`config.mk`:
```
export PLATFORM = ihp-sg13g2
export DESIGN_NAME = encoder_4x2_seq
export DESIGN_NICKNAME = d
export VERILOG_FILES = /design/src/rtl/encoder_4x2_seq.sv
export SDC_FILE = /design/constraint.sdc
export NUM_CORES = 1
export LEC_CHECK = 0
export ABC_AREA = 1
export CAP_MARGIN = 10
export CORE_AREA = 18 18 81 84
export CTS_BUF_LIST = sg13g2_buf_4 sg13g2_buf_8
export DETAILED_ROUTE_END_ITERATION = 8
export DIE_AREA = 0 0 99 102
export DONT_BUFFER_PORTS = 1
export GPL_TIMING_DRIVEN = 0
export PLACE_DENSITY = 0.3
export SLEW_MARGIN = 0
export SYNTH_ARGS = -nofsm -noshare
export SYNTH_HDL_FRONTEND = slang
export SYNTH_SLANG_ARGS = --single-unit
```
`constraint.sdc`:
```
create_clock -name clk -period 0.8 [get_ports clk]
set_input_delay 0.12 -clock clk [delete_from_list [all_inputs] [get_ports clk]]
set_output_delay 0.12 -clock clk [all_outputs]
set_load 0.005 [all_outputs]
```
`src/rtl/encoder_4x2_seq.sv`:
```
// rtl/encoder_4x2_seq.sv - sequential priority encoder: pending request mask issued as binary codes over valid/ready
module encoder_4x2_seq #(
    parameter int N  = 4,
    parameter int W  = 2,
    parameter int RR = 0
) (
    input  logic         clk,
    input  logic         rst_n,
    input  logic [N-1:0] req,
    input  logic         ready_i,
    output logic         valid_o,
    output logic [W-1:0] code_o,
    output logic [N-1:0] pending_o,
    output logic         drop_o
);

    localparam logic [W-1:0] PTR_RESET = W'(N - 1);

    logic [N-1:0] pending;
    logic [W-1:0] ptr;
    logic [W-1:0] winner;
    logic [W-1:0] idx;
    logic         load;
    logic [N-1:0] load_mask;

    // Winner is chosen from the registered mask only; this cycle's req never competes.
    always_comb begin
        winner = '0;
        idx    = '0;
        if (RR == 0) begin
            for (int i = 0; i < N; i++) begin
                if (pending[i]) winner = W'(i);
            end
        end else begin
            // Walk from the farthest candidate back to ptr+1 so the nearest one wins;
            // k=N wraps to ptr itself, which therefore has the lowest priority.
            for (int k = N; k >= 1; k--) begin
                idx = ptr + W'(k);
                if (pending[idx]) winner = idx;
            end
        end
    end

    assign load      = (!valid_o || ready_i) && (|pending);
    assign load_mask = load ? (N'(1) << winner) : '0;
    assign pending_o = pending;

    always_ff @(posedge clk) begin
        if (!rst_n) begin
            pending <= '0;
            valid_o <= 1'b0;
            code_o  <= '0;
            drop_o  <= 1'b0;
            ptr     <= PTR_RESET;
        end else begin
            pending <= (pending & ~load_mask) | req;
            drop_o  <= |(req & pending & ~load_mask);
            if (load) begin
                code_o  <= winner;
                valid_o <= 1'b1;
                ptr     <= winner;
            end else if (valid_o && ready_i) begin
                valid_o <= 1'b0;
            end
        end
    end

endmodule

```
# Word level (Yosys, flattened, before mapping)

Cells that the tools add are included.

Bits in registers: 8
Input port bits: 7
Output and inout bits: 8
Logic and storage cells: 23

Shift-type cells: 1
Mux-type cells: 6
Bitwise logic cells: 5
Reductions and logical operators: 7

Operators with widths:

| cell                                             | number |
|---|---|
| AND 4 bit                                        | 3 |
| OR reduction 4 bit                               | 2 |
| 2-to-1 mux 2 bit                                 | 2 |
| 2-to-1 mux 4 bit                                 | 1 |
| inverter 4 bit                                   | 1 |
| OR 4 bit                                         | 1 |
| << shifter 1 x 2 -> 4 bit (first input constant) | 1 |
| 2-to-1 mux 1 bit                                 | 3 |
| logical AND 1 bit                                | 2 |
| nonzero test 2 bit                               | 1 |
| logical NOT 1 bit                                | 1 |
| logical OR 1 bit                                 | 1 |

# Logic depth before layout (Yosys ltp)

Depth in word-level cells: 8
Gate-level depth with buffers: 7
Depth with buffers taken out: 7

# Least setup slack after synthesis

OpenSTA, ideal clock, no wires.

Path type: flip-flop to flip-flop
From: register pending[3], in the netlist pending_o[3]
To: register code_o[0]
Library setup time: 0.119 ns
Arrival time: 0.646 ns
Data required time: 0.681 ns
Path slack: 0.035 ns
Stages on the path, launching flop included: 6
Buffers on the path: 0
Period minus slack after synthesis: 0.765 ns
Cell sequence: dfrbpq_1 -> nor2_2 -> nand2_2 -> o21ai_1 -> nor2b_1 -> nor2_1

Longest elaborated chain between the ends: 2
Elaborated cells between the ends (all ways): 3
Classes of those cells: mux (1); reduce/logical (2)

RTL lines:

| what                   | line | source |
|---|---|---|
| from (decl)            | 19   | `logic [N-1:0] pending;` |
| from (signal assigned) | 56   | `pending <= (pending & ~load_mask) \| req;` |
| OR reduction 4 bit     | 44   | `assign load = (!valid_o \|\| ready_i) && (\|pending);` |
| logical AND 1 bit      | 44   |  |
| to (signal assigned)   | 59   | `code_o <= winner;` |
| to (decl)              | 12   | `output logic [W-1:0] code_o,` |

Parallel ways exist; a longest one is shown, timed or not.
A chain may end at the register's enable or synchronous reset.

# Worst setup path in the final report

Same ends and word-level chain as after synthesis.

==> impl_metrics.toml <==
[logic_synthesis]
yosys_warnings = 1
syn_inst = 44
synth.largest_area_cell = "dfrbpq_1"
seq_area_frac_synth_pct = 57.3
avgSynthCellArea_sq_um = 15.5
synthTopCellsByArea = "dfrbpq_1 (57%), a21oi_1 (9.3%), nand3_1 (6.6%)"
ys_seq_elements = 8
synth_top_area_share_pct = 57.3
synth_cell_type_count = 12
syn_area_sq_um = 684

[finish]
fin_nets = 66
final_cell_mix = "tiehi (8), a21oi_1 (7), dfrbpq_1 (6), nand3_1 (5), nor2_1 (5)"
area_growth_pct = 18.8
diodes = 0
final_common_cell = "tiehi"
drive_gt1_share_pct = 17.5
finish.utilization_pct = 20.3

[critical_path]
cpPeakStageDelay_ns = 0.21
crit_path_cell_trace = "nor2_2 > nand2_2 > o21ai_1 > nor2b_1 > nor2_1"
worstPathRequired_ns = 0.85
arrival_ns = 0.87
slowest_stage = "dfrbpq_2"
cp-start-kind = "register"
cp-end-kind = "register"
r2r_slack_ns = -0.02
critical_path_class = "reg -> reg"
critPathMaxFanout = 5

[die]
die_width_um = 99
die-area_sq_um = 10100
io_pins = 15
initial_core_util_pct = 17.1
row_count = 17
taps = 0
fp.dieH_um = 102
coreArea_sq_um = 4010

[timing]
period_share_pct = 102
max-slew-margin-rel_pct = 92.6
drv_slew = 0
drv_fanout = 0
fin_tns_setup_ns = -0.0151
fin_worst_skew_ns = 0.000468
tightest_slew_ns = 0.186
holdWs_ns = 0.0446
rsz0062_at_grt = "true"
hold_viol = 0
worst_slack_ns = -0.0151
finalSetupViolations = 1
period_minus_slack_ns = 0.815
max_clock_freq_mhz = 1230

[route]
firstDrtPassIters = 3
wl_metal4_um = 7
wl_metal2_um = 747
ant_nets = 0
routed_wl_um = 1320
vias = 292
vias_per_cell = 5.12
post-route-drc-count = 0
metal3WireLength_um = 568
drt_first_iter_violations = 23
post_drt_wl_per_cell_um = 23.2

[clocking]
postCtsHoldBufs = 0
tritoncts = "built"
numCtsBuffers = 3
clock_latency_ns = 0.16
path_clk_slew_ns = 0.04
cts_sinks = 8
clockRootBuffer = "buf_4"
clockBufferDepth = 2
ctsHtreeMaxLevel = 1

[power]
power_uw = 893
powerDensity_nw_per_um2 = 1100
p_leak_nw = 198
vdd_drop_max_mv = 2.29

[min_path]
hp-class = "in -> reg"

[global_route]
grt-ovfl-total = 0
grtUsageTotal_pct = 2.22
grt_pass1_vias = 316
grt_pass1_wl_um = 2160
antenna_found_initial = 0
grt_max_degree = 8

[job]
max_cap_viol_count = 0

[outcome]
outcome = "finished with violations"
violations = "setup timing"

[placement]
port_buffers = 0
dp_slack_ns = -0.0762
gp_congestion = 0.474
## kinds of logic (layout without fill, tap and decap cells)
| logic type | after synthesis | count (layout) | share of synthesized area (%) |
|---|---|---|---|
| and+or+nand+nor | 20 | 20 | 24.4 |
| buffers and inverters | 5 | 11 | 3.98 |
| DFF | 8 | 8 | 57.3 |
| AOI/OAI and AO/OA | 10 | 10 | 13.3 |
| other | 1 | 8 | 1.06 |
## synthesized netlist by cell type
master,n
a21oi_1,7
dfrbpq_1,8
inv_1,5
nand2_1,5
nand2_2,1
nand2b_1,1
nand3_1,5
nor2_1,5
nor2_2,1
nor2b_1,2
o21ai_1,3
tiehi,1
## stage by stage
step           instance area [sq um]  instances
3_3_place_gp                     735         51
6_report                         813         57
5_1_grt                          813         57
2_1_floorplan                    735         51
3_5_place_dp                     735         51
4_1_cts                          813         57
## final cells by class
class | count | area (sq um)
Multi-Input combinational cell | 30 | 265
Tie cell | 8 | 58.1
Fill cell | 309 | 3200
Clock buffer | 3 | 43.5
Sequential cell | 8 | 396
Timing Repair Buffer | 3 | 21.8
Inverter | 5 | 29.0
## repair_timing
item | in CTS | in global routing
setup buffers | 3 | 0
pin swaps | 2 | 2
endpoints found under the hold margin | 0 | 0
resized for setup | 5 | 0
endpoints found under the setup margin | 4 | 6
gates cloned | 0 | 0
## state kept, by name, summed over array words and instances, names as in the netlist
register	flops
drop_o	1
pending_o	4
valid_o	1
code_o	2
## routing by layer
| layer | share of wire (%) | vias to the layer above | global-route usage, % |
|---|---|---|---|
| Metal5 | 0 | - | 0 |
| Metal4 | 0.53 | 0 | 0 |
| Metal3 | 43 | 4 | 3.34 |
| Metal2 | 57 | 120 | 5.78 |
| Metal1 | - | 168 | - |
## final timing paths
| kind | from | endpoint | cells past startpoint |
|---|---|---|---|
| max | pending_o[3] | code_o[0] | 5 |
| min | rst_n | code_o[0] | 2 |
| max reg2reg | pending_o[3] | code_o[0] | 5 |
| min reg2reg | code_o[1] | code_o[1] | 2 |
## where the power goes
part	internal, mW	total [mW]	switching, mW
combinational	0.0269	0.0664	0.0395
clock	0.137	0.229	0.0913
sequential	0.578	0.598	0.0194
## worst max-delay path: cells and delay by family (launching register included)
family / cells / cell delay, ns
and+or+nand+nor: 4 / 0.33
DFF: 1 / 0.21
AOI/OAI and AO/OA: 1 / 0.17
Power figures use the tool's default switching activity.
